This run uses the IHP SG13G2 PDK with a modified .lib file. The gates' delay, capacitance and power values were changed, so the results differ from those of the original IHP SG13G2. The other PDK files (.lef, .gds, wire RC) are unchanged.

==> config.mk <==
export PLATFORM = ihp-sg13g2
export DESIGN_NAME = mod_codec_init_seq_flat
export DESIGN_NICKNAME = d
export VERILOG_FILES = /design/src/rtl/mod_codec_init_seq_pkg.sv /design/src/rtl/mod_codec_init_seq_if.sv /design/src/rtl/mod_codec_init_seq_rom.sv /design/src/rtl/mod_codec_init_seq.sv /design/src/flat_wrapper.sv
export SDC_FILE = /design/constraint.sdc
export NUM_CORES = 1
export LEC_CHECK = 0
export ABC_AREA = 1
export BUFFER_PORTS_ARGS = -buffer_cell sg13g2_buf_2
export CORE_MARGIN = 22
export CORE_UTILIZATION = 58
export CTS_CLUSTER_SIZE = 5
export DETAILED_ROUTE_END_ITERATION = 8
export LIB_FILES = /design/modified/sg13g2_stdcell_typ_1p20V_25C.lib
export PLACE_DENSITY_LB_ADDON = 0.25
export SLEW_MARGIN = 20
export SYNTH_ARGS = -nofsm -noshare
export SYNTH_HDL_FRONTEND = slang
export SYNTH_SLANG_ARGS = --single-unit
export TNS_END_PERCENT = 50
==> constraint.sdc <==
create_clock -name i_clk -period 1.4 [get_ports i_clk]
set_input_delay 0.14 -clock i_clk [delete_from_list [all_inputs] [get_ports i_clk]]
set_output_delay 0.14 -clock i_clk [all_outputs]
set_load 0.05 [all_outputs]
==> src/rtl/mod_codec_init_seq_pkg.sv <==
// Shared types, WM8731 register map and the default codec init table
// used by the codec init sequencer and its table ROM.
package mod_codec_init_seq_pkg;

  // One codec register write: 7-bit register address plus 9-bit data.
  typedef struct packed {
    logic [6:0] reg_addr;
    logic [8:0] data;
  } codec_write_t;

  // Sequencer states.
  typedef enum logic [2:0] {
    S_IDLE  = 3'd0,
    S_ISSUE = 3'd1,
    S_WAIT  = 3'd2,
    S_GAP   = 3'd3,
    S_DONE  = 3'd4,
    S_FAULT = 3'd5
  } seq_state_t;

  // WM8731 register addresses.
  localparam logic [6:0] WM_LLIN   = 7'h00;
  localparam logic [6:0] WM_RLIN   = 7'h01;
  localparam logic [6:0] WM_LHP    = 7'h02;
  localparam logic [6:0] WM_RHP    = 7'h03;
  localparam logic [6:0] WM_APATH  = 7'h04;
  localparam logic [6:0] WM_DPATH  = 7'h05;
  localparam logic [6:0] WM_PWR    = 7'h06;
  localparam logic [6:0] WM_IFACE  = 7'h07;
  localparam logic [6:0] WM_SRATE  = 7'h08;
  localparam logic [6:0] WM_ACTIVE = 7'h09;
  localparam logic [6:0] WM_RESET  = 7'h0F;

  // Fault code reported when the master never answers a write.
  localparam logic [3:0] FAULT_TIMEOUT = 4'he;

  // Number of entries in the built-in table; indices past it read as zero.
  localparam int INIT_DEPTH = 10;

  // Default bring-up table: reset, power, inputs, paths, format, rate, output, activate.
  function automatic codec_write_t init_table_entry(input logic [5:0] idx);
    codec_write_t e;
    case (idx)
      6'd0:    e = '{reg_addr: WM_RESET,  data: 9'h000};
      6'd1:    e = '{reg_addr: WM_PWR,    data: 9'h010};
      6'd2:    e = '{reg_addr: WM_LLIN,   data: 9'h017};
      6'd3:    e = '{reg_addr: WM_RLIN,   data: 9'h017};
      6'd4:    e = '{reg_addr: WM_APATH,  data: 9'h012};
      6'd5:    e = '{reg_addr: WM_DPATH,  data: 9'h000};
      6'd6:    e = '{reg_addr: WM_IFACE,  data: 9'h00A};
      6'd7:    e = '{reg_addr: WM_SRATE,  data: 9'h000};
      6'd8:    e = '{reg_addr: WM_LHP,    data: 9'h079};
      6'd9:    e = '{reg_addr: WM_ACTIVE, data: 9'h001};
      default: e = '{reg_addr: 7'h00,     data: 9'h000};
    endcase
    return e;
  endfunction

endpackage

==> src/rtl/mod_codec_init_seq_if.sv <==
// Request/acknowledge bus between the init sequencer and the I2C master.
interface mod_codec_init_seq_if;
  logic       i2c_req;
  logic [6:0] i2c_register;
  logic [8:0] i2c_data;
  logic       i2c_done;
  logic [3:0] i2c_fault_code;

  modport master (
    output i2c_req, i2c_register, i2c_data,
    input  i2c_done, i2c_fault_code
  );

  modport slave (
    input  i2c_req, i2c_register, i2c_data,
    output i2c_done, i2c_fault_code
  );
endinterface

==> src/rtl/mod_codec_init_seq_rom.sv <==
// Combinational lookup of one codec init table entry by index.
module mod_codec_init_seq_rom
  import mod_codec_init_seq_pkg::*;
(
  input  logic [5:0]   index,
  output codec_write_t entry
);

  // Table lookup; out-of-table indices return an all-zero write.
  always_comb begin
    entry = init_table_entry(index);
  end

endmodule

==> src/rtl/mod_codec_init_seq.sv <==
// Codec init sequencer: walks the init table into the I2C master, retrying
// faulted or timed-out writes, with an idle gap between writes.
module mod_codec_init_seq
  import mod_codec_init_seq_pkg::*;
#(
  parameter int NUM_REGS       = 10,
  parameter int MAX_RETRIES    = 3,
  parameter int GAP_CYCLES     = 200,
  parameter int TIMEOUT_CYCLES = 4095,
  parameter int AUTO_START     = 1
) (
  input  logic                 i_clk,
  input  logic                 i_nrst,
  input  logic                 i_start,
  mod_codec_init_seq_if.master i2c,
  output logic                 o_busy,
  output logic                 o_done,
  output logic                 o_fault,
  output logic [3:0]           o_fault_code,
  output logic [5:0]           o_index
);

  // Gap and timeout share one counter, sized for the larger of the two.
  localparam int CNT_MAX = (TIMEOUT_CYCLES > GAP_CYCLES) ? TIMEOUT_CYCLES : GAP_CYCLES;
  localparam int CNT_W   = $clog2(CNT_MAX + 1);
  localparam int RTRY_W  = (MAX_RETRIES > 0) ? $clog2(MAX_RETRIES + 1) : 1;

  localparam logic [5:0]        LAST_IDX     = 6'(NUM_REGS - 1);
  localparam logic [CNT_W-1:0]  TIMEOUT_LAST = CNT_W'(TIMEOUT_CYCLES - 1);
  localparam logic [CNT_W-1:0]  GAP_LAST     = CNT_W'(GAP_CYCLES - 1);
  localparam logic [RTRY_W-1:0] RTRY_LIMIT   = RTRY_W'(MAX_RETRIES);

  seq_state_t        state_r, state_n;
  logic [5:0]        index_r, index_n;
  logic [RTRY_W-1:0] retries_r, retries_n;
  logic [CNT_W-1:0]  cnt_r, cnt_n;
  logic              pending_r, pending_n;
  logic [3:0]        fault_code_r, fault_code_n;
  logic              launch_s;
  logic              fail_s;
  logic              req_r, busy_r, done_r, fault_r;
  logic [6:0]        reg_r;
  logic [8:0]        data_r;
  codec_write_t      entry_s;

  mod_codec_init_seq_rom u_rom (
    .index (index_n),
    .entry (entry_s)
  );

  // Next-state, index, retry and counter logic.
  always_comb begin
    state_n      = state_r;
    index_n      = index_r;
    retries_n    = retries_r;
    cnt_n        = cnt_r;
    pending_n    = pending_r;
    fault_code_n = fault_code_r;
    launch_s     = 1'b0;
    fail_s       = 1'b0;

    case (state_r)
      S_IDLE: begin
        if (pending_r || i_start) launch_s = 1'b1;
        else                      launch_s = 1'b0;
      end
      S_DONE, S_FAULT: begin
        if (i_start) launch_s = 1'b1;
        else         launch_s = 1'b0;
      end
      S_ISSUE: begin
        state_n = S_WAIT;
        cnt_n   = '0;
      end
      S_WAIT: begin
        // A done pulse wins over a coincident timeout.
        if (i2c.i2c_done) begin
          if (i2c.i2c_fault_code == 4'h0) begin
            if (index_r == LAST_IDX) begin
              state_n = S_DONE;
            end else begin
              index_n   = index_r + 6'd1;
              retries_n = '0;
              cnt_n     = '0;
              state_n   = S_GAP;
            end
          end else begin
            fault_code_n = i2c.i2c_fault_code;
            fail_s       = 1'b1;
          end
        end else if (cnt_r == TIMEOUT_LAST) begin
          fault_code_n = FAULT_TIMEOUT;
          fail_s       = 1'b1;
        end else begin
          cnt_n = cnt_r + CNT_W'(1);
        end
      end
      S_GAP: begin
        if (cnt_r == GAP_LAST) state_n = S_ISSUE;
        else                   cnt_n   = cnt_r + CNT_W'(1);
      end
      default: state_n = S_IDLE;
    endcase

    // A failed write is re-issued after a gap until the retry budget runs out.
    if (fail_s) begin
      if (retries_r < RTRY_LIMIT) begin
        retries_n = retries_r + RTRY_W'(1);
        cnt_n     = '0;
        state_n   = S_GAP;
      end else begin
        state_n = S_FAULT;
      end
    end else begin
      retries_n = retries_n;
    end

    // Launch restarts the whole table and clears the previous outcome.
    if (launch_s) begin
      state_n      = S_ISSUE;
      index_n      = 6'd0;
      retries_n    = '0;
      cnt_n        = '0;
      pending_n    = 1'b0;
      fault_code_n = 4'h0;
    end else begin
      pending_n = pending_n;
    end
  end

  // State, counters and registered outputs; write payload latched on entry to ISSUE.
  always_ff @(posedge i_clk) begin
    if (!i_nrst) begin
      state_r      <= S_IDLE;
      index_r      <= 6'd0;
      retries_r    <= '0;
      cnt_r        <= '0;
      pending_r    <= (AUTO_START != 0);
      fault_code_r <= 4'h0;
      req_r        <= 1'b0;
      busy_r       <= 1'b0;
      done_r       <= 1'b0;
      fault_r      <= 1'b0;
      reg_r        <= 7'h00;
      data_r       <= 9'h000;
    end else begin
      state_r      <= state_n;
      index_r      <= index_n;
      retries_r    <= retries_n;
      cnt_r        <= cnt_n;
      pending_r    <= pending_n;
      fault_code_r <= fault_code_n;
      req_r        <= (state_n == S_ISSUE);
      busy_r       <= (state_n == S_ISSUE) || (state_n == S_WAIT) || (state_n == S_GAP);
      done_r       <= (state_n == S_DONE);
      fault_r      <= (state_n == S_FAULT);
      if (state_n == S_ISSUE) begin
        reg_r  <= entry_s.reg_addr;
        data_r <= entry_s.data;
      end
    end
  end

  assign i2c.i2c_req      = req_r;
  assign i2c.i2c_register = reg_r;
  assign i2c.i2c_data     = data_r;
  assign o_busy           = busy_r;
  assign o_done           = done_r;
  assign o_fault          = fault_r;
  assign o_fault_code     = fault_code_r;
  assign o_index          = index_r;

endmodule
==> src/flat_wrapper.sv <==
// flat-port wrapper written by rule: the top's interface ports become plain ports
module mod_codec_init_seq_flat import mod_codec_init_seq_pkg::*;
#(
  parameter int NUM_REGS       = 10,
  parameter int MAX_RETRIES    = 3,
  parameter int GAP_CYCLES     = 200,
  parameter int TIMEOUT_CYCLES = 4095,
  parameter int AUTO_START     = 1
)
  (i_clk, i_nrst, i_start, o_busy, o_done, o_fault, o_fault_code, o_index, i2c_i2c_req, i2c_i2c_register, i2c_i2c_data, i2c_i2c_done, i2c_i2c_fault_code);
  mod_codec_init_seq_if i2c_i ();
  input  logic i_clk;
  input  logic i_nrst;
  input  logic i_start;
  output logic o_busy;
  output logic o_done;
  output logic o_fault;
  output logic [3:0] o_fault_code;
  output logic [5:0] o_index;
  output wire logic [$bits(i2c_i.i2c_req)-1:0] i2c_i2c_req;
  output wire logic [$bits(i2c_i.i2c_register)-1:0] i2c_i2c_register;
  output wire logic [$bits(i2c_i.i2c_data)-1:0] i2c_i2c_data;
  input wire logic [$bits(i2c_i.i2c_done)-1:0] i2c_i2c_done;
  input wire logic [$bits(i2c_i.i2c_fault_code)-1:0] i2c_i2c_fault_code;
  assign i2c_i2c_req = i2c_i.i2c_req;
  assign i2c_i2c_register = i2c_i.i2c_register;
  assign i2c_i2c_data = i2c_i.i2c_data;
  assign i2c_i.i2c_done = i2c_i2c_done;
  assign i2c_i.i2c_fault_code = i2c_i2c_fault_code;
  mod_codec_init_seq #(.NUM_REGS(NUM_REGS), .MAX_RETRIES(MAX_RETRIES), .GAP_CYCLES(GAP_CYCLES), .TIMEOUT_CYCLES(TIMEOUT_CYCLES), .AUTO_START(AUTO_START)) u_core (.i_clk(i_clk), .i_nrst(i_nrst), .i_start(i_start), .i2c(i2c_i), .o_busy(o_busy), .o_done(o_done), .o_fault(o_fault), .o_fault_code(o_fault_code), .o_index(o_index));
endmodule
==> ihp-sg13g2_excerpts/config.mk <==
# Excerpt of ihp-sg13g2/config.mk
# The design's config.mk overrides what is set with ?=.
export DONT_USE_CELLS += \
sg13g2_lgcp_1 \
sg13g2_sighold \
sg13g2_slgcp_1 \
sg13g2_dfrbp_2
export CORE_MARGIN ?= 17.5
export PLACE_DENSITY ?= 0.65
export MIN_ROUTING_LAYER    ?= Metal2
export MAX_ROUTING_LAYER    ?= Metal5
==> ihp-sg13g2_excerpts/tech.lef <==
# Excerpt of ihp-sg13g2/lef/sg13g2_tech.lef
LAYER Metal1
  TYPE ROUTING ;
  DIRECTION HORIZONTAL ;
  PITCH 0.42 ;
  WIDTH 0.16 ;
END Metal1
LAYER Metal2
  TYPE ROUTING ;
  DIRECTION VERTICAL ;
  PITCH 0.48 ;
  WIDTH 0.20 ;
END Metal2
LAYER Metal3
  TYPE ROUTING ;
  DIRECTION HORIZONTAL ;
  PITCH 0.42 ;
  WIDTH 0.20 ;
END Metal3
LAYER Metal4
  TYPE ROUTING ;
  DIRECTION VERTICAL ;
  PITCH 0.48 ;
  WIDTH 0.20 ;
END Metal4
LAYER Metal5
  TYPE ROUTING ;
  DIRECTION HORIZONTAL ;
  PITCH 0.42 ;
  WIDTH 0.20 ;
END Metal5
# Excerpt of ihp-sg13g2/lef/sg13g2_stdcell.lef
SITE CoreSite
  CLASS CORE ;
  SIZE 0.48 BY 3.78 ;
END CoreSite
==> ihp-sg13g2_excerpts/setRC.tcl <==
# Excerpt of ihp-sg13g2/setRC.tcl
# Resistance in kohm and capacitance in pF, per um of wire. Final timing uses extracted values instead.
set_layer_rc -layer Metal2 -resistance 2.53519E-03 -capacitance 1.69121E-04
set_layer_rc -layer Metal3 -resistance 1.54329E-03 -capacitance 1.82832E-04
set_layer_rc -layer Metal4 -resistance 6.31424E-04 -capacitance 1.66454E-04
set_layer_rc -layer Metal5 -resistance 6.84051E-04 -capacitance 8.57431E-05
set_wire_rc -signal -resistance 2.07259E-03 -capacitance 1.73072E-04
set_wire_rc -clock -resistance 2.48603E-03 -capacitance 1.44812E-04
==> ihp-sg13g2_excerpts/modified/cells.lib <==
/* modified .lib: these are not the original PDK's values */
/* An excerpt, not the whole library; the values are the modified ones that the flow read. It holds,
   for a selection of cell families, the type with the most total area after synthesis of the first
   run. Some cells of the worst setup path after synthesis of the first run are included. Delay
   tables are given for some arcs of that path, cut to the rows and columns near its slews and
   loads. The other tables are samples, cut to their first index points. Everything else is left
   out. */
/* /design/modified/sg13g2_stdcell_typ_1p20V_25C.lib (modified) */
library (sg13g2_stdcell_typ_1p20V_25C) {
  delay_model : table_lookup;
  capacitive_load_unit (1,pf);
  leakage_power_unit : "1pW";
  time_unit : "1ns";
  voltage_unit : "1V";
  nom_voltage : 1.2;
  power_lut_template (POWER_7x7ds1) {
    variable_1 : input_transition_time;
    variable_2 : total_output_net_capacitance;
  }
  lu_table_template (TIMING_DELAY_7x7ds1) {
    variable_1 : input_net_transition;
    variable_2 : total_output_net_capacitance;
  }
  power_lut_template (passive_POWER_7x1ds1) {
    variable_1 : input_transition_time;
  }
  cell (sg13g2_a21oi_1) {
    area : 9.072;
    cell_leakage_power : 60.6728;
    pin (Y) {
      direction : "output";
      function : "!((A1*A2)+B1)";
      timing () {
        related_pin : "A1";
        timing_sense : negative_unate;
        timing_type : combinational;
        cell_rise (TIMING_DELAY_7x7ds1) {
          index_1 ("0.0186, 0.0966");
          index_2 ("0.001, 0.0234");
          values ( \
            "0.0450338, 0.171555", \
            "0.0697419, 0.202716" \
          );
        }
      }
    }
    pin (A1) {
      direction : "input";
      capacitance : 0.00301392;
      rise_capacitance : 0.00298592;
      fall_capacitance : 0.00304192;
    }
    pin (A2) {
      direction : "input";
      capacitance : 0.00304949;
      rise_capacitance : 0.00309582;
      fall_capacitance : 0.00300316;
    }
    pin (B1) {
      direction : "input";
      capacitance : 0.00287829;
      rise_capacitance : 0.0029488;
      fall_capacitance : 0.00280779;
    }
  }
  cell (sg13g2_and2_1) {
    area : 9.072;
    cell_leakage_power : 60.5484;
    pin (X) {
      direction : "output";
      function : "(A*B)";
      timing () {
        related_pin : "A";
        timing_sense : positive_unate;
        timing_type : combinational;
        cell_rise (TIMING_DELAY_7x7ds1) {
          index_1 ("0.0186, 0.0966");
          index_2 ("0.001, 0.0234");
          values ( \
            "0.0464082, 0.0945574", \
            "0.068941, 0.117772" \
          );
        }
      }
    }
    pin (A) {
      direction : "input";
      capacitance : 0.0021866;
      rise_capacitance : 0.00218816;
      fall_capacitance : 0.00218504;
    }
    pin (B) {
      direction : "input";
      capacitance : 0.00218106;
      rise_capacitance : 0.00222697;
      fall_capacitance : 0.00213516;
    }
  }
  cell (sg13g2_buf_1) {
    area : 7.2576;
    cell_leakage_power : 69.4997;
    pin (X) {
      direction : "output";
      function : "A";
    }
    pin (A) {
      direction : "input";
      capacitance : 0.00190125;
      rise_capacitance : 0.00192589;
      fall_capacitance : 0.0018766;
    }
  }
  cell (sg13g2_buf_8) {
    area : 23.5872;
    pin (X) {
      direction : "output";
      function : "A";
      timing () {
        related_pin : "A";
        timing_sense : positive_unate;
        timing_type : combinational;
        cell_rise (TIMING_DELAY_7x7ds1) {
          index_1 ("0.0186, 0.0966");
          index_2 ("0.001, 0.1872, 0.312");
          values ( \
            "0.0430202, 0.0991075, 0.132885", \
            "0.0721324, 0.129125, 0.162788" \
          );
        }
      }
    }
    pin (A) {
      direction : "input";
      capacitance : 0.00719526;
      rise_capacitance : 0.00731543;
      fall_capacitance : 0.00707508;
    }
  }
  cell (sg13g2_dfrbpq_1) {
    area : 48.9888;
    cell_leakage_power : 285.889;
    pin (Q) {
      direction : "output";
      function : "IQ";
      timing () {
        related_pin : "CLK";
        timing_sense : non_unate;
        timing_type : rising_edge;
        cell_rise (TIMING_DELAY_7x7ds1) {
          index_1 ("0.0186, 0.0966");
          index_2 ("0.0234, 0.039, 0.0648");
          values ( \
            "0.166167, 0.198654, 0.252556", \
            "0.194776, 0.227351, 0.280984" \
          );
        }
      }
    }
    pin (CLK) {
      direction : "input";
      capacitance : 0.00268659;
      rise_capacitance : 0.00288027;
      fall_capacitance : 0.00246063;
      internal_power () {
        rise_power (passive_POWER_7x1ds1) {
          index_1 ("0.0186, 0.0966, 0.174");
          values ( \
            "0.00950025, 0.00916803, 0.00919073" \
          );
        }
      }
    }
    pin (D) {
      direction : "input";
      capacitance : 0.00137703;
      rise_capacitance : 0.00136724;
      fall_capacitance : 0.00138683;
    }
    pin (RESET_B) {
      direction : "input";
      capacitance : 0.00493406;
      rise_capacitance : 0.00494369;
      fall_capacitance : 0.00492603;
    }
    ff (IQ,IQN) {
      clear : "RESET_B'";
      clocked_on : "CLK";
      next_state : "D";
    }
  }
  cell (sg13g2_inv_1) {
    area : 5.4432;
    cell_leakage_power : 33.3917;
    pin (Y) {
      direction : "output";
      function : "!(A)";
      timing () {
        related_pin : "A";
        timing_sense : negative_unate;
        timing_type : combinational;
        cell_rise (TIMING_DELAY_7x7ds1) {
          index_1 ("0.0186, 0.0966, 0.174");
          index_2 ("0.001, 0.0234");
          values ( \
            "0.0226212, 0.0933866", \
            "0.0438167, 0.140117", \
            "0.0544052, 0.177133" \
          );
        }
        cell_fall (TIMING_DELAY_7x7ds1) {
          index_1 ("0.0966, 0.174, 0.3294");
          index_2 ("0.001, 0.0234");
          values ( \
            "0.0436526, 0.129635", \
            "0.0554475, 0.167085", \
            "0.0703649, 0.223124" \
          );
        }
      }
      internal_power () {
        related_pin : "A";
        rise_power (POWER_7x7ds1) {
          index_1 ("0.0186, 0.0966, 0.174");
          index_2 ("0.001, 0.0234");
          values ( \
            "0.00104768, 0.00134725", \
            "0.00104736, 0.00118049", \
            "0.00117397, 0.00114205" \
          );
        }
      }
    }
    pin (A) {
      direction : "input";
      capacitance : 0.00206456;
      rise_capacitance : 0.00210182;
      fall_capacitance : 0.00202731;
    }
  }
  cell (sg13g2_nand2_1) {
    area : 7.2576;
    cell_leakage_power : 28.436;
    pin (Y) {
      direction : "output";
      function : "!(A*B)";
      internal_power () {
        related_pin : "B";
        rise_power (POWER_7x7ds1) {
          index_1 ("0.0186, 0.0966");
          index_2 ("0.001, 0.0234, 0.039");
          values ( \
            "0.00101662, 0.00109351, 0.00108065", \
            "0.000937114, 0.00102257, 0.00102527" \
          );
        }
      }
    }
    pin (A) {
      direction : "input";
      capacitance : 0.00256848;
      rise_capacitance : 0.0026056;
      fall_capacitance : 0.00253136;
    }
    pin (B) {
      direction : "input";
      capacitance : 0.00265053;
      rise_capacitance : 0.00275547;
      fall_capacitance : 0.00254558;
    }
  }
  cell (sg13g2_nand3_1) {
    area : 9.072;
    pin (Y) {
      direction : "output";
      function : "!(A*B*C)";
      timing () {
        related_pin : "A";
        timing_sense : negative_unate;
        timing_type : combinational;
        cell_fall (TIMING_DELAY_7x7ds1) {
          index_1 ("0.0186, 0.0966, 0.174");
          index_2 ("0.001, 0.0234, 0.039");
          values ( \
            "0.0316293, 0.129775, 0.19678", \
            "0.0499828, 0.156298, 0.223685", \
            "0.0616559, 0.181677, 0.250397" \
          );
        }
      }
    }
    pin (A) {
      direction : "input";
      capacitance : 0.002563;
      rise_capacitance : 0.00259501;
      fall_capacitance : 0.00253098;
    }
    pin (B) {
      direction : "input";
      capacitance : 0.00267845;
      rise_capacitance : 0.00277227;
      fall_capacitance : 0.00258462;
    }
    pin (C) {
      direction : "input";
      capacitance : 0.00265146;
      rise_capacitance : 0.00275922;
      fall_capacitance : 0.0025437;
    }
  }
  cell (sg13g2_nor2_1) {
    area : 7.2576;
    cell_leakage_power : 38.974;
    pin (Y) {
      direction : "output";
      function : "!(A+B)";
      timing () {
        related_pin : "B";
        timing_sense : negative_unate;
        timing_type : combinational;
        cell_rise (TIMING_DELAY_7x7ds1) {
          index_1 ("0.0186, 0.0966");
          index_2 ("0.001, 0.0234, 0.039");
          values ( \
            "0.0382792, 0.181315, 0.278615", \
            "0.0629838, 0.219443, 0.316851" \
          );
        }
      }
    }
    pin (A) {
      direction : "input";
      capacitance : 0.00228051;
      rise_capacitance : 0.00225914;
      fall_capacitance : 0.00230189;
    }
    pin (B) {
      direction : "input";
      capacitance : 0.00218929;
      rise_capacitance : 0.00224458;
      fall_capacitance : 0.00213401;
    }
  }
  cell (sg13g2_o21ai_1) {
    area : 9.072;
    cell_leakage_power : 92.4472;
    pin (Y) {
      direction : "output";
      function : "!((A1+A2)*B1)";
      timing () {
        related_pin : "A1";
        timing_sense : negative_unate;
        timing_type : combinational;
        cell_rise (TIMING_DELAY_7x7ds1) {
          index_1 ("0.0186, 0.0966, 0.174");
          index_2 ("0.001, 0.0234");
          values ( \
            "0.051468, 0.172193", \
            "0.0734182, 0.197145", \
            "0.0876907, 0.218499" \
          );
        }
      }
    }
    pin (A1) {
      direction : "input";
      capacitance : 0.00337155;
      rise_capacitance : 0.00346418;
      fall_capacitance : 0.00327892;
    }
    pin (A2) {
      direction : "input";
      capacitance : 0.0033406;
      rise_capacitance : 0.00352754;
      fall_capacitance : 0.00315366;
    }
    pin (B1) {
      direction : "input";
      capacitance : 0.00320963;
      rise_capacitance : 0.00329962;
      fall_capacitance : 0.00311964;
    }
  }
  cell (sg13g2_tiehi) {
    area : 7.2576;
    cell_leakage_power : 27.2911;
    pin (L_HI) {
      direction : "output";
      function : "1";
    }
  }
}
Results with the modified .lib:
# [After elaboration in Yosys (flattened, before gate mapping)]
# Memory sizes are Yosys's and may differ from the RTL's.
# Cells that the tools add are included.
[totals] romBits=176 regBits=48 n_memories=1 output_inout_bits=30 input_bits=8
[op_classes] add_sub_neg=3 bitwise_logic=1 mux=38 n_reduce_logical=11 n_eq_ne=14 order_cmp=1
[mem_list] memory="(no name shown)" words=16 width=11 read_ports=1 rd_clocked_by_memory_dff=0 wr=0 line="mod_codec_init_seq_pkg.sv:43" source="case (idx)"
[op_table] op="12-bit two-way mux" count=7
[op_table] op="12-bit case mux with 3 select lines" count=1
[op_table] op="6-bit two-way mux" count=5
[op_table] op="3-bit two-way mux" count=7
[op_table] op="16-bit two-way mux" count=1
[op_table] op="12-bit by 1-bit adder with 12-bit output (second input constant)" count=1
[op_table] op="12-bit == test (second input constant)" count=1
[op_table] op="12-bit by 8-bit == test with 1-bit output (second input constant)" count=1
[op_table] op="3-bit by 2-bit == test with 1-bit output (second input constant)" count=4
[op_table] op="3-bit == test (second input constant)" count=4
[op_table] op="2-bit two-way mux" count=6
[op_table] op="4-bit two-way mux" count=3
[op_table] op="3-bit case mux with 4 select lines" count=1
[op_table] op="6-bit by 1-bit adder with 6-bit output (second input constant)" count=1
[op_table] op="3-bit by 1-bit == test with 1-bit output (second input constant)" count=2
[op_table] op="6-bit by 4-bit == test with 1-bit output (second input constant)" count=1
[op_table] op="1-bit two-way mux" count=6
[op_table] op="4-bit logical NOT" count=1
[op_table] op="2-bit OR reduction" count=2
[op_table] op="3-bit logical NOT" count=1
[op_table] op="1-bit logical OR" count=3
[op_table] op="3-bit AND reduction" count=1
[op_table] op="3-bit OR reduction" count=1
[op_table] op="2-bit by 1-bit adder with 2-bit output (second input constant)" count=1
[op_table] op="6 further kinds" count=6

# [Longest topological paths before layout]
# Gate-level depths: netlist of the first run.
[logic_depth] word_depth=10 mapped_depth=18

# [Cells and area by module]
# Synthesis of the first run repeated with hierarchy kept, for this count alone.
[unflattened] hier_cells=457 hier_area_um2=5637.3
[modules_own_cells] module="mod_codec_init_seq" n_inst=1 area_per_inst_um2=5272.6 seq_area_each_um2=2351.5 cells_each=412
[modules_own_cells] module="mod_codec_init_seq_rom" n_inst=1 area_per_inst_um2=364.7 seq_area_each_um2=0.0 cells_each=45

# [Least setup slack after synthesis of the first run]
# No wires, ideal clock.
[synth_path] kind="register -> register" from="reg u_core.index_r[0] (netlist: u_core.o_index[0])" to="reg u_core.reg_r[3] (netlist: u_core.i2c.i2c_register[3])" setup_ps=86 stages_incl_launch_ff=17 path_slack_ps=263 arrival_time_ps=1052 required_time_ps=1314 n_path_buf=2 path_cell_list="dfrbpq_1 inv_1 nor2_1 nand3_1 nand2_1 nor2_2 inv_1 nand4_1 nand2_1 nand3_1 buf_8 inv_8 buf_8 nand2_1 nand2b_1 nand2b_1 inv_2"
[synth_between] elab_chain_cells=8 word_cells_on_any_way=17 cone_classes="add/sub (1); eq/ne (2); mux (12); reduce/logical (1); memory (1)"
[synth_rtl] element="start: declaration" line="mod_codec_init_seq.sv:34" source="logic [5:0] index_r, index_n;"
[synth_rtl] element="start signal: assignment" line="mod_codec_init_seq.sv:148" source="index_r <= index_n;"
[synth_rtl] element="6-bit by 1-bit adder with 6-bit output / 6-bit by 4-bit == test with 1-bit output (equally long branches)" line="mod_codec_init_seq.sv:82, mod_codec_init_seq.sv:79"
[synth_rtl] element="6-bit two-way mux / 3-bit two-way mux (equally long branches)" line="mod_codec_init_seq.sv:79" source="if (index_r == LAST_IDX) begin"
[synth_rtl] element="6-bit two-way mux / 3-bit two-way mux (equally long branches)" line="mod_codec_init_seq.sv:78" source="if (i2c.i2c_fault_code == 4'h0) begin"
[synth_rtl] element="6-bit two-way mux / 3-bit two-way mux (equally long branches)" line="mod_codec_init_seq.sv:77" source="if (i2c.i2c_done) begin"
[synth_rtl] element="6-bit two-way mux / 3-bit case mux with 4 select lines (equally long branches)" line="mod_codec_init_seq.sv:62" source="case (state_r)"
[synth_rtl] element="6-bit two-way mux / 3-bit two-way mux (equally long branches)" line="mod_codec_init_seq.sv:119, mod_codec_init_seq.sv:106"
[synth_rtl] element="memory 16 x 11 bit, or another cell as far along"
[synth_rtl] element="16-bit two-way mux / 3-bit by 1-bit == test with 1-bit output (equally long branches)" line="mod_codec_init_seq_pkg.sv:43, mod_codec_init_seq.sv:157"
[synth_rtl] element="end signal: assignment" line="mod_codec_init_seq.sv:158" source="reg_r <= entry_s.reg_addr;"
[synth_rtl] element="end: declaration" line="mod_codec_init_seq.sv:42" source="logic [6:0] reg_r;"
# Parallel ways exist; a longest one is shown, timed or not.
# A chain may end at the register's enable or synchronous reset.

# [Final worst setup path of the first run]
[layout_path] from="reg u_core.cnt_r[8]" to="reg u_core.reg_r[0] (netlist: u_core.i2c.i2c_register[0])"
[layout_between] elab_chain_cells=7 word_cells_on_any_way=10 cone_classes="eq/ne (3); mux (7)"
[layout_rtl] element="start: declaration" line="mod_codec_init_seq.sv:36" source="logic [CNT_W-1:0] cnt_r, cnt_n;"
[layout_rtl] element="start signal: assignment" line="mod_codec_init_seq.sv:150" source="cnt_r <= cnt_n;"
[layout_rtl] element="12-bit == test" line="mod_codec_init_seq.sv:91" source="end else if (cnt_r == TIMEOUT_LAST) begin"
[layout_rtl] element="1-bit two-way mux" line="mod_codec_init_seq.sv:91"
[layout_rtl] element="1-bit two-way mux" line="mod_codec_init_seq.sv:77"
[layout_rtl] element="1-bit two-way mux" line="mod_codec_init_seq.sv:62"
[layout_rtl] element="3-bit two-way mux *" line="mod_codec_init_seq.sv:106" source="if (fail_s) begin"
[layout_rtl] element="3-bit two-way mux *" line="mod_codec_init_seq.sv:119" source="if (launch_s) begin"
[layout_rtl] element="3-bit by 1-bit == test with 1-bit output *" line="mod_codec_init_seq.sv:157" source="if (state_n == S_ISSUE) begin"
# Mark *: on every way between the ends. The rest lies on a longest branch, timed or not.

# [Use of the excerpt's cells after synthesis of the first run]
[synth_cell_usage] cell="dfrbpq_1" count=42 total_area_um2=2057.5
[synth_cell_usage] cell="nand2_1" count=74 total_area_um2=537.1
[synth_cell_usage] cell="inv_1" count=65 total_area_um2=353.8
[synth_cell_usage] cell="nand3_1" count=37 total_area_um2=335.7
[synth_cell_usage] cell="o21ai_1" count=23 total_area_um2=208.7
[synth_cell_usage] cell="nor2_1" count=22 total_area_um2=159.7
[synth_cell_usage] cell="a21oi_1" count=9 total_area_um2=81.6
[synth_cell_usage] cell="buf_1" count=7 total_area_um2=50.8
[synth_cell_usage] cell="buf_8" count=2 total_area_um2=47.2
[synth_cell_usage] cell="and2_1" count=2 total_area_um2=18.1
[synth_cell_usage] cell="tiehi" count=1 total_area_um2=7.3
[synth_cell_usage] cell="other types (16)" count=87 total_area_um2=863.7
[synth_cell_usage] cell="total" count=371 total_area_um2=4721.1

# [Cell delays on the worst setup path before layout of the first run]
# No wires, ideal clock.
[synth_launch] kind="register -> register" launch_clock_arrival_ns=0.0000
[synth_arcs] cell="dfrbpq_1" arc="CLK to Q" edges="rise to rise" in_slew_ns=0.0000 load_cap_pF=0.0576 arc_delay_ns=0.2307 t_out_ns=0.2307
[synth_arcs] cell="inv_1" arc="A to Y" edges="rise to fall" in_slew_ns=0.1802 load_cap_pF=0.0080 arc_delay_ns=0.0912 t_out_ns=0.3220
[synth_arcs] cell="nor2_1" arc="B to Y" edges="fall to rise" in_slew_ns=0.0654 load_cap_pF=0.0026 arc_delay_ns=0.0639 t_out_ns=0.3858
[synth_arcs] cell="nand3_1" arc="A to Y" edges="rise to fall" in_slew_ns=0.0584 load_cap_pF=0.0084 arc_delay_ns=0.0746 t_out_ns=0.4605
[synth_arcs] cell="nand2_1" arc="A to Y" edges="fall to rise" in_slew_ns=0.0702 load_cap_pF=0.0070 arc_delay_ns=0.0415 t_out_ns=0.5020
[synth_arcs] cell="nor2_2" arc="B to Y" edges="rise to fall" in_slew_ns=0.0347 load_cap_pF=0.0077 arc_delay_ns=0.0359 t_out_ns=0.5379
[synth_arcs] cell="inv_1" arc="A to Y" edges="fall to rise" in_slew_ns=0.0327 load_cap_pF=0.0091 arc_delay_ns=0.0537 t_out_ns=0.5916
[synth_arcs] cell="nand4_1" arc="C to Y" edges="rise to fall" in_slew_ns=0.0517 load_cap_pF=0.0051 arc_delay_ns=0.0883 t_out_ns=0.6799
[synth_arcs] cell="nand2_1" arc="A to Y" edges="fall to rise" in_slew_ns=0.0712 load_cap_pF=0.0028 arc_delay_ns=0.0310 t_out_ns=0.7110
[synth_arcs] cell="nand3_1" arc="B to Y" edges="rise to fall" in_slew_ns=0.0244 load_cap_pF=0.0071 arc_delay_ns=0.0663 t_out_ns=0.7773
[synth_arcs] cell="buf_8" arc="A to X" edges="fall to fall" in_slew_ns=0.0600 load_cap_pF=0.0390 arc_delay_ns=0.0742 t_out_ns=0.8514
[synth_arcs] cell="inv_8" arc="A to Y" edges="fall to rise" in_slew_ns=0.0241 load_cap_pF=0.0101 arc_delay_ns=0.0228 t_out_ns=0.8742
[synth_arcs] cell="buf_8" arc="A to X" edges="rise to rise" in_slew_ns=0.0155 load_cap_pF=0.0313 arc_delay_ns=0.0510 t_out_ns=0.9252
[synth_arcs] cell="nand2_1" arc="B to Y" edges="rise to fall" in_slew_ns=0.0222 load_cap_pF=0.0020 arc_delay_ns=0.0290 t_out_ns=0.9542
[synth_arcs] cell="nand2b_1" arc="A_N to Y" edges="fall to fall" in_slew_ns=0.0196 load_cap_pF=0.0026 arc_delay_ns=0.0503 t_out_ns=1.0045
[synth_arcs] cell="nand2b_1" arc="B to Y" edges="fall to rise" in_slew_ns=0.0230 load_cap_pF=0.0042 arc_delay_ns=0.0265 t_out_ns=1.0311
[synth_arcs] cell="inv_2" arc="A to Y" edges="rise to fall" in_slew_ns=0.0231 load_cap_pF=0.0014 arc_delay_ns=0.0206 t_out_ns=1.0517
[synth_capture] arrival_time_ns=1.0517 required_time_ns=1.3142 path_slack_ns=0.2626

Results with the modified .lib:
==> reports/qor.yml, run 1 <==
status:
  status: "finished, final reports clean"
synthesis:
  yosysWarnings: 1
  syn-instance-count: 371
  ys_seq_area_share_pct: 43.58
  syn_area_per_cell_sq_um: 12.73
  ys_types: 27
  ys_seq_elements: 42
  syn_area_sq_um: 4721
sta:
  post-route-period-util_pct: 93.46
  worst_hold_slack_ns: 0.1271
  worst_pin_slew_ns: 0.2048
  finalMaxSlewViolations: 0
  rsz0062_at_grt: "yes"
  max_freq_mhz: 764.2
  final-hold-violation-count: 0
  maxSlewHeadroom_pct: 91.83
  drv_fanout: 0
  timing.setup.tns_ns: 0
  setup_viol: 0
  skew_ns: 0.01074
  fin_crit_ns: 1.308
drt:
  drc: 0
  top_layer: "Metal4"
  wl_per_cell_um: 19.64
  vias: 2454
  wl_metal2_um: 4777
  viasPerCell: 5.300
  drt_pass1_iterations: 4
  dr_wl_metal4_um: 293
  drtIter0Drc: 136
  antenna_left: 0
  wl_um: 9093
  wl_metal3_um: 4022
worst_hold_path:
  hold_class: "in -> reg"
global_route:
  grtUsageTotal_pct: 7.252
  grt_pass1_vias: 2468
  antenna_found_initial: 0
  grt_overflow: 0
  grt_max_degree: 9
  grt_pass1_wl_um: 14580
clock_network:
  cts_max_level: 3
  cts_root_buf: "buf_4"
  clk_latency_ns: 0.17
  tritoncts: "built"
  clk_pin_slew_ns: 0.04
  ctsLongestPathBuffers: 2
  cts_buffers: 9
  cts_sinks: 42
layout:
  fin_nets: 467
  stdcell_count: 463
  drive_gt1_share_pct: 16.63
  n_antenna_cell: 0
  area_growth_pct: 16.99
floorplanning:
  core_area_sq_um: 7804
  initial_core_util_pct: 60.50
  n_tap_cell: 0
  die_w_um: 134.2
  chipHeight_um: 134.2
  ioPinCount: 38
  rows: 23
  die_area_sq_um: 18020
run:
  maxCapViolCount: 0
pwr:
  power_w: 0.003125
  power_density_nw_per_um2: 565.9
  p_leak_nw: 79.56
  ir_drop_mv: 9.679
place:
  gp_congestion: 0.5092
  dp.cells: 445
  portBuffers: 32
  hpwlAfterDp_um: 7161
worst_setup_path:
  critPathRequiredTime_ns: 1.49
  cp_data_arrival_time_ns: 1.40
  critPathKind: "reg -> reg"
  slowest_delay_ns: 0.17
  crit_fanout: 8
  worstSetupEndpointType: "register"
  crit_buf_inv: 4
  cpLargestDelayFamily: "simple AND/OR/NAND/NOR gates"
  slowest_stage: "dfrbpq_1"
  cp-start-kind: "register"
  path_cells: "inv_1 > nor3_1 > nand3_1 > nand2_1 > nand2_2 > inv_4 > nand3_1 > nand2_1 > nand3_1 > buf_2 > nor2_1 > nand2_1 > nand2b_1 > inv_2"
[where the power goes]
group	internal, W	total [W]	switching (W)
combinational	0.000200	0.000914	0.000714
clock	0.000258	0.000544	0.000286
sequential	0.00160	0.00167	0.0000626
[stage by stage]
stage / worst slack, ns / cell area, sq um / utilization, %
after floorplan: 0.2626 / 5048 / -
after global placement: 0.1628 / 5278 / 67.64
after detailed placement: 0.07806 / 5278 / 67.64
after CTS: 0.07535 / 5496 / 70.43
after global routing: -0.003891 / 5523 / 70.77
final: 0.09152 / 5523 / 70.77
[cell usage in the layout (no fill, tap or decap), types with 3 or more instances in the layout]
master,netlist,layout
nand2_1,74,74
inv_1,65,65
dfrbpq_1,42,42
tiehi,1,42
nand3_1,37,37
buf_2,3,33
o21ai_1,23,23
nand2b_1,22,22
nor2_1,22,21
inv_2,15,15
buf_4,0,15
nand4_1,14,14
buf_1,7,11
a21oi_1,9,9
nor2_2,4,5
nor3_1,5,5
nand2_2,5,5
a21o_1,5,5
tielo,1,5
inv_4,3,3
nand3b_1,3,3
[worst paths after layout]
path / start / to / slack (ns) / depth (start not counted)
min reg2reg: u_core.cnt_r[7]$_SDFF_PP0_ / u_core.cnt_r[7]$_SDFF_PP0_ / 0.25 / 1
max: u_core.cnt_r[8]$_SDFF_PP0_ / u_core.i2c.i2c_register[0]$_SDFFE_PN0P_ / 0.09 / 14
min: i_nrst / u_core.o_index[0]$_SDFF_PN0_ / 0.13 / 3
max reg2reg: u_core.cnt_r[8]$_SDFF_PP0_ / u_core.i2c.i2c_register[0]$_SDFFE_PN0P_ / 0.09 / 14
[sequential cells by signal, summed over array words and instances (netlist names)]
name                     flops
u_core.retries_r             2
u_core.o_busy                1
u_core.o_fault_code          4
u_core.pending_r             1
u_core.i2c.i2c_data          6
u_core.o_index               6
u_core.o_fault               1
u_core.i2c.i2c_req           1
u_core.cnt_r                12
u_core.i2c.i2c_register      4
u_core.state_r               3
u_core.o_done                1
[worst min-delay path, cell delays in order]
cell	delay [ns]
buf_2	0.08
nand2_1	0.03
inv_1	0.03
[synth_stat cells (all sizes together)]
cell type | instances | area, sq um
inv | 84 | 513.5
nand2 | 79 | 591.5
dfrbpq | 42 | 2058
nand3 | 37 | 335.7
nor2 | 26 | 203.2
o21ai | 23 | 208.7
nand2b | 22 | 199.6
nand4 | 14 | 152.4
buf | 12 | 125.2
a21oi | 9 | 81.65
a21o | 5 | 63.50
nor3 | 5 | 45.36
nand3b | 3 | 38.10
a221oi | 2 | 29.03
and2 | 2 | 18.14
nor4 | 2 | 21.77
and3 | 1 | 12.70
nor2b | 1 | 9.072
tiehi | 1 | 7.258
tielo | 1 | 7.258
[final cells by class]
| cell class | instances | area [sq um] |
|---|---|---|
| repair buffers | 44 | 379.2 |
| inverters | 84 | 513.5 |
| flip-flops and latches | 42 | 2058 |
| fillers | 415 | 2281 |
| tie cells | 47 | 341.1 |
| clock buffers | 15 | 217.7 |
| multi-input cells | 231 | 2014 |
[kinds of logic (layout without fill, tap and decap cells)]
| logic type | count (synthesis) | after routing | share of synthesized area, % |
|---|---|---|---|
| flops | 42 | 42 | 43.58 |
| buf+inv | 96 | 143 | 13.53 |
| other cells | 2 | 47 | 0.3075 |
| compound gates | 39 | 39 | 8.109 |
| simple gates | 192 | 192 | 34.47 |
[what timing repair did]
action,4_1_cts,5_1_grt
setup buffers,0,3
resized for setup,0,2
hold buffers,0,0
endpoints found under the setup margin,0,8
[routing by layer]
layer | vias to the layer above | track usage [%]
Metal1 | 1323 | -
Metal2 | 1072 | 18.64
Metal3 | 59 | 11.22
Metal4 | 0 | 0.1060
Metal5 | - | 0
No activity file was read; power rests on OpenSTA's default activity.
==> run 2: changes to the inputs <==
==> constraint.sdc (replaced) <==
create_clock -name i_clk -period 1.4 [get_ports i_clk]
set_input_delay 0.28 -clock i_clk [delete_from_list [all_inputs] [get_ports i_clk]]
set_output_delay 0.28 -clock i_clk [all_outputs]
set_load 0.05 [all_outputs]
Results with the modified .lib:
==> run 2 against run 1 <==
Net effect:
- die area stayed put
- maximum frequency increased by 4.8%
- core utilization rose by 0.23 points
- register-to-register slack improved by 0.06 ns
- critical path depth is 1 lower
- non-clock buffer count up 3
- cell area is 0.33% higher
- critical endpoint is now u_core.i2c.i2c_data[1]$_SDFFE_PN0P_
- power shrank 0.91%
- hold slack better by 0.096 ns
- clock-buffer cell count unchanged
- wire length fell by 5.9%
==> reports/qor.yml, run 2 (synthesis results as in run 1) <==
sta:
  worst_pin_slew_ns: 0.2250  # +0.02026 ns
  finalMaxSlewViolations: 0  # unchanged
  fin_crit_ns: 1.248  # -0.06022 ns
  worst_hold_slack_ns: 0.2234  # +0.09631 ns
  final-hold-violation-count: 0  # unchanged
  post-route-period-util_pct: 89.16  # -4.3 points
  maxSlewHeadroom_pct: 91.03  # -0.81 points
  setup_viol: 0  # unchanged
  rsz0062_at_grt: "no"
  max_freq_mhz: 801.1  # +4.8%
  skew_ns: 0.005980  # -0.004759 ns
  drv_fanout: 0  # unchanged
drt:
  drt_pass1_iterations: 4  # unchanged
  viasPerCell: 5.242  # -1.1%
  antenna_left: 0  # unchanged
  drc: 0  # unchanged
  wl_um: 8560  # -5.9%
  vias: 2443  # -0.45%
  wl_per_cell_um: 18.37  # -6.5%
  drtIter0Drc: 168  # +24%
worst_setup_path:
  critPathKind: "reg -> reg"
  worstSetupEndpointType: "register"
  crit_fanout: 7  # -1
  cp_data_arrival_time_ns: 1.32  # -0.08 ns
  critPathRequiredTime_ns: 1.48  # about the same
  cp-start-kind: "register"
global_route:
  grt_pass1_wl_um: 13950  # -4.3%
  grt_pass1_vias: 2457  # -0.45%
  antenna_found_initial: 0  # unchanged
  grt_overflow: 0  # unchanged
  grt_max_degree: 9  # unchanged
  grtUsageTotal_pct: 6.910  # -0.34 points
clock_network:
  cts_setup_buffers: 0  # unchanged
  ctsLongestPathBuffers: 2  # unchanged
  clk_latency_ns: 0.17  # about the same
  cts_root_buf: "buf_4"
  ctsResizeCount: 0  # unchanged
  ctsHoldBuffers: 0  # unchanged
  tritoncts: "built"
  clk_pin_slew_ns: 0.03  # about the same
  cts_max_level: 3  # unchanged
  cts_buffers: 9  # unchanged
  cts_sinks: 42  # unchanged
run:
  maxCapViolCount: 0  # unchanged
status:
  status: "finished, final reports clean"
floorplanning:
  ioPinCount: 38  # unchanged
  die_area_sq_um: 18020  # unchanged
  die_w_um: 134.2  # unchanged
  core_area_sq_um: 7804  # unchanged
  initial_core_util_pct: 60.50  # unchanged
  rows: 23  # unchanged
  n_tap_cell: 0  # unchanged
  chipHeight_um: 134.2  # unchanged
layout:
  area_growth_pct: 17.37
  design_area_sq_um: 5541  # +0.33%
  multi_input_area_sq_um: 2010  # -0.18%
  largest_register_ffs: 12  # unchanged
  fin_nets: 470  # +0.64%
  layout_common_cells: "nand2_1 (74), inv_1 (65), dfrbpq_1 (42), tiehi (42), nand3_1 (37)"
  fin_util_pct: 71.01  # +0.23 points
  drive_gt1_share_pct: 16.31  # -0.32 points
  mostFrequentLayoutCell: "nand2_1"
  regMostFlops: "u_core.cnt_r"
  fill_cells: 404  # -2.7%
  seqCellArea_sq_um: 2058  # unchanged
  n_antenna_cell: 0  # unchanged
place:
  dpl-instance-area_sq_um: 5323  # +0.86%
  gp_congestion: 0.5025  # -1.3%
  hpwlAfterDp_um: 6883  # -3.9%
  portBuffers: 32  # unchanged
pwr:
  power_density_nw_per_um2: 558.9  # -1.2%
  ir_drop_mv: 3.977  # -59%
  p_leak_nw: 80.48  # +1.2%
worst_hold_path:
  hold_class: "reg -> reg"
==> run 2: changes by cell type in the layout (fill, tap and decap cells not counted), sizes merged <==
cell  previous run  this run
buf             59        62
==> run 2: cell type report <==
type	instances	share of cell area, %
sequential	42	37.13
tie	47	6.156
clock buffer	15	3.929
timing repair buffer	47	7.236
multi-input combinational	231	36.28
inverter	84	9.267
==> run 2: worst max-delay path, stage by stage, from the launching register on <==
cell and delay (ns):
dfrbpq_1 0.17, inv_4 0.03, nand3_1 0.13, inv_2 0.06, o21ai_1 0.06, inv_2 0.04
nand2_2 0.04, buf_1 0.09, nand4_1 0.06, nand3_1 0.17, buf_1 0.13, a21oi_1 0.08
o21ai_1 0.04, inv_1 0.04
==> run 2: stage by stage <==
step	TNS, ns	total power (W)	setup WS (ns)	instances
after detailed placement	-0.002446	0.002577	-0.002446	451
after global routing	0	0.003274	0.02801	466
after floorplan	0	0.002363	0.2626	416
after CTS	0	0.003128	0.1603	466
final	0	0.003097	0.1517	466
after global placement	0	0.002548	0.05566	451
==> run 2: final timing paths <==
| kind | start | endpoint | slack (ns) | cells after the start |
|---|---|---|---|---|
| setup / recovery | u_core.state_r[0]$_SDFF_PN0_ | u_core.i2c.i2c_data[1]$_SDFFE_PN0P_ | 0.15 | 13 |
| hold / removal | u_core.cnt_r[7]$_SDFF_PP0_ | u_core.cnt_r[7]$_SDFF_PP0_ | 0.22 | 1 |
| setup reg to reg | u_core.state_r[0]$_SDFF_PN0_ | u_core.i2c.i2c_data[1]$_SDFFE_PN0P_ | 0.15 | 13 |
| hold reg to reg | u_core.cnt_r[7]$_SDFF_PP0_ | u_core.cnt_r[7]$_SDFF_PP0_ | 0.22 | 1 |
==> run 2: metal layers <==
metal	up-vias	wire, um	GRT usage (%)
Metal5	-	0	0
Metal4	0	290	0
Metal3	70	3894	11.22
Metal2	1050	4375	17.15
Metal1	1323	-	-
==> run 2: report_power, final <==
part	total, W	switching, W	internal [W]
combinational	0.000895	0.000696	0.000199
sequential	0.00167	0.0000599	0.00161
clock	0.000537	0.000280	0.000258
==> run 3: changes to the inputs <==
--- a/config.mk
+++ b/config.mk
@@ -12,7 +12,7 @@
 export CTS_CLUSTER_SIZE = 5
 export DETAILED_ROUTE_END_ITERATION = 8
 export LIB_FILES = /design/modified/sg13g2_stdcell_typ_1p20V_25C.lib
-export PLACE_DENSITY_LB_ADDON = 0.25
+export PLACE_DENSITY = 0.81
 export SLEW_MARGIN = 20
 export SYNTH_ARGS = -nofsm -noshare
 export SYNTH_HDL_FRONTEND = slang
Results with the modified .lib:
==> run 3 against run 2 <==
Net effect:
- cell count did not move
- critical endpoint is now u_core.i2c.i2c_register[2]$_SDFFE_PN0P_
- power fell by 0.16%
- die area is the same
- highest routed layer unchanged
- first-iteration DRC count rose by 17%
- sequential power hardly changed
- sequential share of layout area unchanged
- wire length fell by 0.93%
- sequential cell count stayed put
- clock power is 2% lower
- register-to-register slack barely moved
==> reports/qor.yml, run 3 (synthesis results as in run 1) <==
status:
  status: "finished, final reports clean"
drt:
  drtIter0Drc: 197  # +17%
  drc: 0  # unchanged
  drt_pass1_iterations: 4  # unchanged
  dr_wl_metal4_um: 339  # +17%
  wl_um: 8480  # -0.93%
  vias: 2428  # -0.61%
  wl_per_cell_um: 18.20  # -0.93%
  viasPerCell: 5.210  # -0.61%
  wl_metal2_um: 4313  # -1.4%
  wl_metal3_um: 3827  # -1.7%
  antenna_left: 0  # unchanged
worst_setup_path:
  endpoint: "u_core.i2c.i2c_register[2]$_SDFFE_PN0P_"
  critPathRequiredTime_ns: 1.48  # about the same
  r2r_start: "u_core.cnt_r[8]$_SDFF_PP0_"
  startpoint: "u_core.cnt_r[8]$_SDFF_PP0_"
  r2r_cells: 15  # +2
  critPathKind: "reg -> reg"
  worstSetupEndpointType: "register"
  cp-start-kind: "register"
  rrSetupSlack_ns: 0.16  # about the same
  worst_r2r_endpoint: "u_core.i2c.i2c_register[2]$_SDFFE_PN0P_"
  crit_fanout: 7  # unchanged
  cp_data_arrival_time_ns: 1.32  # about the same
sta:
  rsz0062_at_grt: "no"
  timing.setup.tns_ns: 0  # unchanged
  finalMaxSlewViolations: 0  # unchanged
  final-hold-violation-count: 0  # unchanged
  worst_pin_slew_ns: 0.2088  # -0.01617 ns
  maxSlewHeadroom_pct: 91.67  # +0.64 points
  max_freq_mhz: 803.5  # +0.30%
  post-route-period-util_pct: 88.90  # -0.26 points
  fin_crit_ns: 1.245  # -0.003681 ns
  drv_fanout: 0  # unchanged
  setup_ws_ns: 0.1554  # +0.003681 ns
  skew_ns: 0.004420  # -0.001560 ns
  setup_viol: 0  # unchanged
layout:
  design_area_sq_um: 5541  # unchanged
  drive_gt1_share_pct: 16.31  # unchanged
  fin_nets: 470  # unchanged
  n_antenna_cell: 0  # unchanged
  layout_common_cells: "nand2_1 (74), inv_1 (65), dfrbpq_1 (42), tiehi (42), nand3_1 (37)"
  area_growth_pct: 17.37  # unchanged
  largest_register_ffs: 12  # unchanged
  fill_cells: 415  # +2.7%
  fin_util_pct: 71.01  # unchanged
  mostFrequentLayoutCell: "nand2_1"
  regMostFlops: "u_core.cnt_r"
floorplanning:
  die_w_um: 134.2  # unchanged
  die_area_sq_um: 18020  # unchanged
  chipHeight_um: 134.2  # unchanged
  rows: 23  # unchanged
  core_area_sq_um: 7804  # unchanged
  ioPinCount: 38  # unchanged
  n_tap_cell: 0  # unchanged
  initial_core_util_pct: 60.50  # unchanged
clock_network:
  ctsResizeCount: 0  # unchanged
  clk_latency_ns: 0.16  # about the same
  cts_sinks: 42  # unchanged
  ctsHoldBuffers: 0  # unchanged
  ctsLongestPathBuffers: 2  # unchanged
  cts_max_level: 3  # unchanged
  cts_buffers: 9  # unchanged
  clk_pin_slew_ns: 0.03  # about the same
  cts_root_buf: "buf_4"
  tritoncts: "built"
global_route:
  grt_max_degree: 9  # unchanged
  antenna_found_initial: 0  # unchanged
  grtUsageTotal_pct: 6.875  # -0.034 points
  grt_pass1_wl_um: 13920  # -0.21%
  grt_overflow: 0  # unchanged
  grt_pass1_vias: 2474  # +0.69%
pwr:
  power_density_nw_per_um2: 558.0  # -0.16%
  comb_power_share_pct: 29.1  # +0.2 points
  pwr-share-clk_pct: 17.1  # -0.3 points
  switching_share_pct: 33.23  # -0.19 points
  p_leak_nw: 78.99  # -1.9%
  p_switching_w: 0.001027  # -0.74%
  power_w: 0.003092  # -0.16%
  pwr-share-seq_pct: 53.8  # about the same
  p_int_w: 0.002065  # +0.13%
  ir_drop_mv: 4.074  # +2.5%
place:
  hpwlAfterDp_um: 6919  # +0.52%
  place_ws_ns: -0.01999  # -0.01755 ns
  dpl-instance-area_sq_um: 5314  # -0.17%
  gp_congestion: 0.5067  # +0.84%
  portBuffers: 32  # unchanged
run:
  maxCapViolCount: 0  # unchanged
worst_hold_path:
  hold_class: "reg -> reg"
## run 3: timing repair
item                                    in CTS  in global routing
endpoints found under the setup margin       0                  3
hold endpoints to repair                     0                  0
setup buffers                                0                  1
## run 3: critical path, cell delays in order (launching register included)
cell and delay [ns]:
dfrbpq_1 0.16, inv_1 0.05, nor3_1 0.11, nand3_1 0.11, nand2_1 0.05, nand2_2 0.08
inv_4 0.04, nand3_1 0.08, nand2b_1 0.06, nand2_2 0.04, nand3_1 0.03, buf_2 0.08
buf_1 0.11, a21oi_1 0.08, o21ai_1 0.04, inv_1 0.04
## run 3: how the worst min path moves through the flow
stage	from	to	slack, ns	depth (start not counted)
after CTS	u_core.cnt_r[7]$_SDFF_PP0_	u_core.cnt_r[7]$_SDFF_PP0_	0.22	1
after global placement	u_core.cnt_r[7]$_SDFF_PP0_	u_core.cnt_r[7]$_SDFF_PP0_	0.22	1
final	u_core.cnt_r[7]$_SDFF_PP0_	u_core.cnt_r[7]$_SDFF_PP0_	0.22	1
after detailed placement	u_core.cnt_r[7]$_SDFF_PP0_	u_core.cnt_r[7]$_SDFF_PP0_	0.22	1
after global routing	u_core.cnt_r[7]$_SDFF_PP0_	u_core.cnt_r[7]$_SDFF_PP0_	0.24	1
after floorplan	u_core.cnt_r[7]$_SDFF_PP0_	u_core.cnt_r[7]$_SDFF_PP0_	0.20	1
## run 3: per-layer routing
metal	part of all wire, %	up-vias	track usage, %
Metal1	-	1325	-
Metal2	51	1046	17.05
Metal3	45	57	11.18
Metal4	4.0	0	0
Metal5	0	-	0
## run 3: area by class of cell
class                           instances  area (sq um)  area share [%]
Timing Repair Buffer                   47         401.0           7.236
Clock buffer                           15         217.7           3.929
Sequential cell                        42          2058           37.13
Multi-Input combinational cell        231          2010           36.28
Tie cell                               47         341.1           6.156
Inverter                               84         513.5           9.267
## run 3: stage by stage
step	hold WS, ns	std cells
after floorplan	0.2014	416
after global placement	0.2175	450
after detailed placement	0.2156	450
after CTS	0.2219	465
after global routing	0.2417	466
final	0.2234	466
## run 3: power by group through the flow
stage / logic [W] / clock network [W] / registers, W
6_report: 0.000899 / 0.000528 / 0.00166
3_5_place_dp: 0.000898 / 0 / 0.00168
4_1_cts: 0.000902 / 0.000553 / 0.00167
3_3_place_gp: 0.000874 / 0 / 0.00168
2_1_floorplan: 0.000454 / 0 / 0.00191
5_1_grt: 0.00100 / 0.000591 / 0.00168
